### src/rtl/writeback_commit.sv
// Final pipeline stage: funnels up to two GPR writebacks per cycle onto the
// single regfile write port through a small FIFO with bypass, and holds the CR.
module writeback_commit #(
  parameter int regWidth     = 5,
  parameter int fifoDepth    = 4,
  parameter int countWidth   = 3,
  parameter int LdStUnitCode = 2
) (
  input  logic                  clock_i,
  input  logic                  reset_i,
  input  logic [2:0]            functionalUnitCode_i,
  input  logic                  reg1WritebackEnable_i,
  input  logic                  reg2WritebackEnable_i,
  input  logic [regWidth-1:0]   reg1WritebackAddress_i,
  input  logic [regWidth-1:0]   reg2WritebackAddress_i,
  input  logic [0:63]           reg1WritebackVal_i,
  input  logic [0:63]           reg2WritebackVal_i,
  input  logic                  condRegUpdateEnable_i,
  input  logic [32:63]          newCRVal_i,
  output logic                  stall_o,
  output logic                  gprWriteEnable_o,
  output logic [regWidth-1:0]   gprWriteAddress_o,
  output logic [0:63]           gprWriteVal_o,
  output logic [32:63]          condReg_o,
  output logic                  overflow_o,
  output logic [countWidth-1:0] fifoCount_o
);

  localparam int PTR_W = (fifoDepth > 1) ? $clog2(fifoDepth) : 1;
  localparam logic [countWidth-1:0] STALL_LEVEL = countWidth'(fifoDepth - 1);
  localparam logic [2:0] LDST_CODE = 3'(LdStUnitCode);

  typedef struct packed {
    logic [regWidth-1:0] addr;
    logic [0:63]         val;
  } gpr_write_t;

  gpr_write_t             fifo_mem [fifoDepth];
  logic [PTR_W-1:0]       rd_ptr;
  logic [PTR_W-1:0]       wr_ptr;
  logic [PTR_W-1:0]       wr_ptr_next_slot;
  logic [countWidth-1:0]  count;
  logic [countWidth-1:0]  count_next;

  logic                   w1;
  logic                   w2;
  logic                   any_write;
  logic                   both_write;
  logic                   accept;
  logic                   fifo_empty;
  logic                   bypass;
  logic                   dequeue;
  logic [1:0]             enq_cnt;
  gpr_write_t             write1;
  gpr_write_t             write2;
  gpr_write_t             first_write;
  gpr_write_t             enq_entry0;

  // Only the load/store unit's reg2 port carries GPR data; FX reg2 holds CR/flags.
  always_comb begin
    w1          = reg1WritebackEnable_i;
    w2          = reg2WritebackEnable_i && (functionalUnitCode_i == LDST_CODE);
    any_write   = w1 || w2;
    both_write  = w1 && w2;
    write1      = '{addr: reg1WritebackAddress_i, val: reg1WritebackVal_i};
    write2      = '{addr: reg2WritebackAddress_i, val: reg2WritebackVal_i};
    first_write = w1 ? write1 : write2;
  end

  assign stall_o     = (count >= STALL_LEVEL);
  assign fifoCount_o = count;

  // When the queue is empty the oldest accepted write skips the FIFO entirely.
  always_comb begin
    fifo_empty       = (count == '0);
    accept           = !stall_o && any_write;
    bypass           = fifo_empty && accept;
    dequeue          = !fifo_empty;
    wr_ptr_next_slot = wr_ptr + PTR_W'(1);
    enq_cnt          = 2'd0;
    enq_entry0       = first_write;
    if (accept) begin
      if (bypass) begin
        enq_cnt    = both_write ? 2'd1 : 2'd0;
        enq_entry0 = write2;
      end else begin
        enq_cnt    = both_write ? 2'd2 : 2'd1;
      end
    end
    count_next = count + countWidth'(enq_cnt) - countWidth'(dequeue);
  end

  always_ff @(posedge clock_i) begin
    if (enq_cnt != 2'd0) begin
      fifo_mem[wr_ptr] <= enq_entry0;
    end
    if (enq_cnt == 2'd2) begin
      fifo_mem[wr_ptr_next_slot] <= write2;
    end
  end

  always_ff @(posedge clock_i) begin
    if (reset_i) begin
      count  <= '0;
      rd_ptr <= '0;
      wr_ptr <= '0;
    end else begin
      count  <= count_next;
      rd_ptr <= rd_ptr + PTR_W'(dequeue);
      wr_ptr <= wr_ptr + PTR_W'(enq_cnt);
    end
  end

  // Address and data hold their last values when nothing is written.
  always_ff @(posedge clock_i) begin
    if (reset_i) begin
      gprWriteEnable_o  <= 1'b0;
      gprWriteAddress_o <= '0;
      gprWriteVal_o     <= '0;
    end else if (dequeue) begin
      gprWriteEnable_o  <= 1'b1;
      gprWriteAddress_o <= fifo_mem[rd_ptr].addr;
      gprWriteVal_o     <= fifo_mem[rd_ptr].val;
    end else if (bypass) begin
      gprWriteEnable_o  <= 1'b1;
      gprWriteAddress_o <= first_write.addr;
      gprWriteVal_o     <= first_write.val;
    end else begin
      gprWriteEnable_o  <= 1'b0;
    end
  end

  always_ff @(posedge clock_i) begin
    if (reset_i) begin
      condReg_o  <= '0;
      overflow_o <= 1'b0;
    end else begin
      overflow_o <= stall_o && any_write;
      if (condRegUpdateEnable_i) begin
        condReg_o <= newCRVal_i;
      end
    end
  end

endmodule

### config.mk
export PLATFORM = asap7
export DESIGN_NAME = writeback_commit
export DESIGN_NICKNAME = d
export VERILOG_FILES = /design/src/rtl/writeback_commit.sv
export SDC_FILE = /design/constraint.sdc
export NUM_CORES = 1
export LEC_CHECK = 0
export ABC_AREA = 1
export BUFFER_PORTS_ARGS = -buffer_cell BUFx4_ASAP7_75t_R
export CAP_MARGIN = 40
export CORE_MARGIN = 0.75
export CORE_UTILIZATION = 55
export CORNER = BC
export DETAILED_ROUTE_END_ITERATION = 8
export GPL_TIMING_DRIVEN = 0
export HOLD_SLACK_MARGIN = 6.0
export PLACE_DENSITY = 0.77
export SLEW_MARGIN = 20
export SYNTH_ARGS = -nofsm -noshare
export SYNTH_HDL_FRONTEND = slang
export SYNTH_SLANG_ARGS = --single-unit
### constraint.sdc
# times in ps, capacitances in fF
create_clock -name clock_i -period 642 [get_ports clock_i]
set_input_delay 32.1 -clock clock_i [delete_from_list [all_inputs] [get_ports clock_i]]
set_output_delay 32.1 -clock clock_i [all_outputs]
set_load 5 [all_outputs]
======== Word-level counts from Yosys, hierarchy flattened ========
Memories as Yosys holds them, arrays and structs flattened. A register that Yosys moved wholly into a read port is not among the register bits.
Cells that the tools add are included.
word-level totals
  input port bits ......................... 178
  memory bits (writable) .................. 276
  flip-flop bits (word level) ............. 110
  output and inout port bits .............. 107
  memories ................................ 1
  word-level logic and storage cells ...... 46
cells by class
  multiplexer cells ....................... 18
  eq/ne operators ......................... 3
  add/sub/neg operators ................... 5
  reductions and logical operators ........ 10
  $lt $le $gt $ge ......................... 1
memory list
  name      depth  bits a word  rd ports  clocked after memory_dff  wr ports  line  text
  fifo_mem  4      69           1         1                         2         38    gpr_write_t fifo_mem [fifoDepth];
operator list
  kind                                                   count
  two-way mux 69 bit                                     3
  two-way mux 64 bit                                     2
  two-way mux 5 bit                                      2
  two-way mux 2 bit                                      4
  two-way mux 1 bit                                      7
  logical AND 1 bit                                      5
  adder 3 x 2 -> 3 bit                                   1
  == test 3 x 2 -> 1 bit, second input constant          1
  >= comparator 3 x 2 -> 1 bit, second input constant    1
  logical NOT 3 bit                                      1
  subtractor 3 x 1 -> 3 bit                              1
  adder 2 x 1 -> 2 bit                                   1
  adder 2 x 1 -> 2 bit, second input constant            1
  adder 2 bit                                            1
  == test 2 bit, second input constant                   1
  logical NOT 1 bit                                      2
  inequality test 2 x 1 -> 1 bit, second input constant  1
  nonzero test 2 bit                                     1
  logical OR 1 bit                                       1

======== Longest topological paths before layout ========
Gate-level depths: netlist (run 1).
  depth in word-level cells ............... 10
  mapped depth ............................ 13
  mapped depth without buffers ............ 10

======== Least setup slack after synthesis (run 1) ========
No wires, ideal clock.
  path kind ............................... reg-to-reg
  from .................................... reg count[0], in the netlist fifoCount_o[0]
  to ...................................... mem fifo_mem[2][58] (netlist name)
  required time ........................... 626.6 ps
  library setup time ...................... 15.4 ps
  arrival ................................. 248.1 ps
  cell stages (with the launch flop) ...... 12
  clock period less this slack ............ 263.5 ps
  path buffers ............................ 3
  slack ................................... 378.5 ps
  path through ............................ DFFHQNx1 > INVx2 > AO21x1 > BUFx3 > NOR3x2 > NAND3x2 > NAND2x2 > INVx2 > BUFx3 > BUFx3 > NAND2x1 > NAND2x1
RTL lines
  item                    line  text
  from (decl)             42    logic [countWidth-1:0] count;
  from (signal assigned)  108   count <= count_next;
  to (decl)               38

==> results of run 1 <==
## layout by cell type, fill, tap and decap left out
cell type / n
BUFx3: 15
FAx1: 1
BUFx16f: 20
BUFx12: 3
NOR3x1: 1
AO22x1: 65
AND2x2: 141
XOR2x2: 2
AND3x1: 3
NAND2x1: 560
DFFHQNx1: 386
BUFx8: 3
BUFx4f: 8
OAI21x1: 419
AO21x1: 288
NAND3x2: 2
NOR3x2: 1
BUFx4: 282
NAND2x2: 2
AOI211x1: 1
CKINVDCx6p67: 1
INVx2: 4
INVx1: 522
BUFx24: 1
INVx3: 5
OA21x2: 200
INVx6: 1
BUFx2: 530
NOR2x1: 300
AOI21x1: 214
NAND3x1: 72
## sequential cells by signal, indices dropped and copies added (netlist names)
name and cells:
wr_ptr 2, fifoCount_o 3, fifo_mem 276, gprWriteAddress_o 5, gprWriteVal_o 64, overflow_o 1
condReg_o 32, gprWriteEnable_o 1, rd_ptr 2
## through the flow
step	area (um2)	utilization (%)
2_1_floorplan	385.1	-
3_3_place_gp	421.0	60.87
3_5_place_dp	421.0	60.87
4_1_cts	450.5	65.14
5_1_grt	450.7	65.16
6_report	450.7	65.16
## power groups by stage
stage / clock network (uW) / registers, uW / logic [uW]
after floorplan: 0 / 1810 / 2590
after global placement: 0 / 1830 / 3090
after detailed placement: 0 / 1830 / 3100
after CTS: 726 / 1800 / 3180
after global routing: 750 / 1820 / 3330
final: 727 / 1800 / 3200
## kinds of logic (layout without fill, tap and decap cells)
logic type      count (synthesis)  count (layout)  synth area share, %
flops                         386             386                29.23
simple gates                 1082            1082                26.15
buf+inv                       796            1395                11.21
xor+xnor                        2               2              0.08329
compound gates               1187            1187                33.27
fa+ha+maj                       1               1              0.05300
## worst paths after layout
path                     endpoint  slack, ps
setup / recovery  fifo_mem[3][33]        326
hold / removal    fifo_mem[3][31]          8
hold reg to reg   fifo_mem[3][36]         42
setup reg to reg  fifo_mem[3][33]        326
## layer usage
layer | vias up | GRT usage [%] | routed length (um)
M7 | - | 0 | 0
M6 | 0 | 0 | 0
M5 | 0 | 2.232 | 217
M4 | 247 | 3.751 | 1377
M3 | 2136 | 31.44 | 4909
M2 | 16710 | 38.38 | 3880
M1 | 12080 | - | -
## critical path: stages, from the launching register on
cell and delay, ps:
DFFHQNx1 55, AND3x1 34, BUFx2 34, NAND2x1 12, BUFx2 32, BUFx2 38, NAND2x1 16, NAND2x1 18
NAND2x1 15, OAI21x1 10, BUFx2 16, OAI21x1 8
## area by class of cell
type,count,area [um2]
tap,243,7.086
timing repair buffer,561,49.12
fill,3958,240.9
buffer,268,19.97
clock buffer,33,8.646
sequential,386,112.6
multi-input combinational,2272,229.4
inverter,528,23.21
clock inverter,5,0.6853
==> impl_metrics.toml, run 1 <==
[cts]
clk_latency_ps = 73
cts_tree = "built"
ctsHoldBuffers = 277
cts_resized = 0
cts_root_buffer = "BUFx8"
cts-buffers-inserted = 22
clk_pin_slew_ps = 16
cts_setup_buffers = 0
clock_path_buffers = 3
clkSinkCount = 386
htreeDepth = 1

[worst_setup_path]
worstPathRequired_ps = 698
path_class = "reg2reg"
start_kind = "flip-flop"
crit_arrival_ps = 372
cp_max_fo = 10
r2r_start = "fifoCount_o[1]"
timing.critical_path.from = "fifoCount_o[1]"
r2r.worst_path.cells = 11
crit_path_end_kind = "flip-flop"

[sta]
finalSetupViolCount = 0
fin_tns_setup_ps = 0
hold_violations = 0
fin_ws_ps = 326.0
clock_skew_ps = 7.067
slew_viol_final = 0
slew_headroom_pct = 73.22
fmax_mhz = 3165
min_period_ps = 316.0
fin_hold_ws_ps = 7.976
fin_crit_sh_pct = 49.22
worstMarginPinSlew_ps = 85.69
rsz0062_at_grt = "false"

[grt]
grt_remaining_overflow = 0
grt_util_all_layers_pct = 15.61
grt_pass1_wl_um = 15520
grt_max_degree = 24
grt_pass1_vias = 28170

[pwr]
switching_power_uw = 2464
comb_power_share_pct = 55.9
intPower_uw = 3264
p_per_area_mw_per_mm2 = 12710
peakVddDrop_mv = 5.163
pwr-share-clk_pct = 12.7
power_leakage_uw = 0.2804
p_total_uw = 5728
switching_share_pct = 43.01
p_seq_share_pct = 31.4

[final_layout]
fin_cells = 4296
drive_above_1_share_pct = 30.13
antenna_cells = 0
nets = 4218
areaGrowthSynthToFinish_pct = 17.02

[logic_synthesis]
ys_top_cells_by_area = "DFFHQNx1, NAND2x1, OAI21x1, NOR2x1, AO21x1"
ys_types = 24
synth_sequential_area_ratio_pct = 29.23
synth_top_area_share_pct = 29.23
postSynthCellCount = 3454
async_reset_ff_share_pct = 0
ys_warn_count = 1
ys_seq_elements = 386
synthTopCellsByCount = "NAND2x1, INVx1, OAI21x1, DFFHQNx1, NOR2x1"
ys.flop_type = "DFFHQNx1"
syn_avg_cell_area_um2 = 0.1115
post-synth-top-area-cell = "DFFHQNx1"
netlist_area_um2 = 385.1
syn_nets = 3633
yosysMostFrequentCell = "NAND2x1"

[floorplan]
die-area_um2 = 781.8
coreArea_um2 = 691.6
rows = 97
initial_core_util_pct = 55.69
die_w_um = 27.96
die_h_um = 27.96
io_pins = 285

[min_path]
holdPathStages = 5
min_path_type = "in2reg"
min_from = "reg2WritebackVal_i[32]"

[outcome]
status = "finished clean"

[detailed_routing]
routedWlPerCell_um = 2.417
vias = 31170
drc_errors = 0
wl_um = 10390
drt-vias-per-instance = 7.254
dr.pass1.iters = 6
ant_nets = 0
drtIter0Drc = 459

[placed_design]
io_buffers = 282
dp.cells = 3979
place_hpwl_um = 7388
gp_congestion = 0.5937
dp_slack_ps = 336.1

[flow_run]
cap_viol_max_count = 0
Note: power is estimated with default switching activity, not from simulation.
==> inputs of run 2 (changes only) <==
--- a/config.mk
+++ b/config.mk
@@ -14,7 +14,7 @@
 export DETAILED_ROUTE_END_ITERATION = 8
 export GPL_TIMING_DRIVEN = 0
 export HOLD_SLACK_MARGIN = 6.0
-export PLACE_DENSITY = 0.77
+export PLACE_DENSITY = 0.79
 export SLEW_MARGIN = 20
 export SYNTH_ARGS = -nofsm -noshare
 export SYNTH_HDL_FRONTEND = slang
==> constraint.sdc (replaced) <==
# times in ps, capacitances in fF
create_clock -name clock_i -period 260 [get_ports clock_i]
set_input_delay 13 -clock clock_i [delete_from_list [all_inputs] [get_ports clock_i]]
set_output_delay 13 -clock clock_i [all_outputs]
set_load 5 [all_outputs]
==> run 2 against run 1 <==
Net effect: sequential power rose by 150%; combinational power rose to 2.5 times the previous value; largest cell class unchanged; maximum frequency rose by 23%; total power rose to 2.5 times the previous value; setup slack got worse by 320 ps.
==> impl_metrics.toml, run 2 (synthesis results as in run 1) <==
[placed_design]
io_buffers = 282
dpl_cell_area_um2 = 421.1
gp_congestion = 0.5989
place_hpwl_um = 7410
dp_slack_ps = -43.21

[detailed_routing]
drc_errors = 0
wl_um = 10900
routedWlPerCell_um = 2.385
route.m4.wl_um = 1377
wl_m2_um = 3882
dr.pass1.iters = 4
vias = 32710
drtIter0Drc = 433
dr.max_layer_used = "M6"
drt-vias-per-instance = 7.161
ant_nets = 0
dr_wl_m3_um = 5338

[sta]
fin_crit_sh_pct = 99.17
slew_headroom_pct = 76.69
worstMarginPinSlew_ps = 74.59
fin_hold_ws_ps = 7.695
fin_ws_ps = 2.154
fmax_mhz = 3878
min_period_ps = 257.8
fin_tns_setup_ps = 0
clock_skew_ps = 8.303
slew_viol_final = 0
hold_violations = 0
rsz0062_at_grt = "true"
finalSetupViolCount = 0

[min_path]
min_path_type = "in2reg"

[worst_setup_path]
cp_max_fo = 11
crit_arrival_ps = 319
crit_path_max_incr_delay_ps = 49
crit_path_end_kind = "flip-flop"
path_class = "reg2reg"
critPathBufInv = 7
start_kind = "flip-flop"
cp_slowest_cell = "DFFHQNx2"
worstPathRequired_ps = 322
cp_top_family = "buffers and inverters"
crit_path_cell_trace = "INVx3, AO21x1, BUFx6f, INVx2, NAND2x2, INVx2, OAI21x1, NOR2x1, OAI21x1, BUFx6f, BUFx6f, BUFx12f, OAI21x1"

[floorplan]
die-area_um2 = 781.8
io_pins = 285
die_h_um = 27.96
initial_core_util_pct = 55.69
die_w_um = 27.96
coreArea_um2 = 691.6
rows = 97

[final_layout]
largest_reg_flops = 276
seqCellArea_um2 = 112.6
top_regs = "fifo_mem x276, gprWriteVal_o x64, condReg_o x32"
nFillCells = 3673
drive_above_1_share_pct = 34.71
areaGrowthSynthToFinish_pct = 23.28
nets = 4488
multiInputGateArea_um2 = 229.6
layout_common_cells = "BUFx2, NAND2x1, INVx1, OAI21x1, DFFHQNx1"
final_common_cell = "BUFx2"
finalInstanceArea_um2 = 474.8
fin_util_pct = 68.65
max_flop_register = "fifo_mem"
antenna_cells = 0

[pwr]
peakVddDrop_mv = 12.61
p_seq_share_pct = 30.7
p_per_area_mw_per_mm2 = 30430
switching_power_uw = 6148
pwr-share-clk_pct = 13.3
comb_power_share_pct = 56.0
switching_share_pct = 42.56
intPower_uw = 8297
power_leakage_uw = 0.3014

[cts]
clk_latency_ps = 76
cts_tree = "built"
clkSinkCount = 386
cts-buffers-inserted = 22
clk_pin_slew_ps = 17
cts_root_buffer = "BUFx8"
htreeDepth = 1
clock_path_buffers = 3

[grt]
grt_max_degree = 24
grt_pass1_wl_um = 16320
grt_pass1_vias = 29920
grt_remaining_overflow = 0
grt_util_all_layers_pct = 16.35

[flow_run]
cap_viol_max_count = 0

[outcome]
status = "finished clean"
run 2: changes by cell type in the layout (fill, tap and decap cells not counted), moves of 5 or more:
cell     change
BUFx3       +57
BUFx12f      +7
BUFx2      +189
BUFx6f      +13
BUFx4f       +5
run 2: per-stage QoR:
stage / cells / power [uW]
final: 4568 / 14450
after floorplan: 3454 / 10880
after global routing: 4568 / 14840
after global placement: 3979 / 12130
after detailed placement: 3979 / 12200
after CTS: 4561 / 14290
run 2: layout make-up:
class,instances,area share (%)
multi-input cells,2272,48.36
plain buffers,264,4.760
flip-flops and latches,386,23.72
inverters,528,4.908
clock buffers,36,2.055
repair buffers,835,14.65
well taps,243,1.493
clock inverters,4,0.06142
run 2: final timing paths:
check                          from                 to  slack, ps  cells past startpoint
min          reg1WritebackVal_i[59]  gprWriteVal_o[59]          8                      7
max                  fifoCount_o[1]    fifo_mem[1][61]          2                     13
min reg2reg         fifo_mem[3][59]    fifo_mem[3][59]         42                      3
max reg2reg          fifoCount_o[1]    fifo_mem[1][61]          2                     13
run 2: power by group through the flow:
stage / registers (uW) / clock network, uW / logic [uW]
floorplan: 4480 / 0 / 6410
detailed placement: 4530 / 0 / 7670
finish: 4440 / 1920 / 8090
global route: 4480 / 1970 / 8390
CTS: 4440 / 1910 / 7940
global placement: 4510 / 0 / 7610
run 2: what timing repair did:
action,4_1_cts,5_1_grt
endpoints found under the hold margin,384,3
hold buffers,539,3
endpoints found under the setup margin,273,272
gates cloned,0,2
resized for setup,58,75
pin swaps,3,2
setup buffers,5,4
run 2: worst register-to-register path: stages, from the launching register on:
cell and delay (ps):
DFFHQNx2 49, INVx3 10, AO21x1 21, BUFx6f 17, INVx2 13, NAND2x2 12, INVx2 9, OAI21x1 12
NOR2x1 14, OAI21x1 10, BUFx6f 17, BUFx6f 19, BUFx12f 31, OAI21x1 12
run 2: metal layers:
layer	global-route usage, %	up-vias
M2	39.09	17460
M6	0	0
M7	0	-
M1	-	12620
M3	34.07	2362
M5	2.754	2
M4	3.277	278
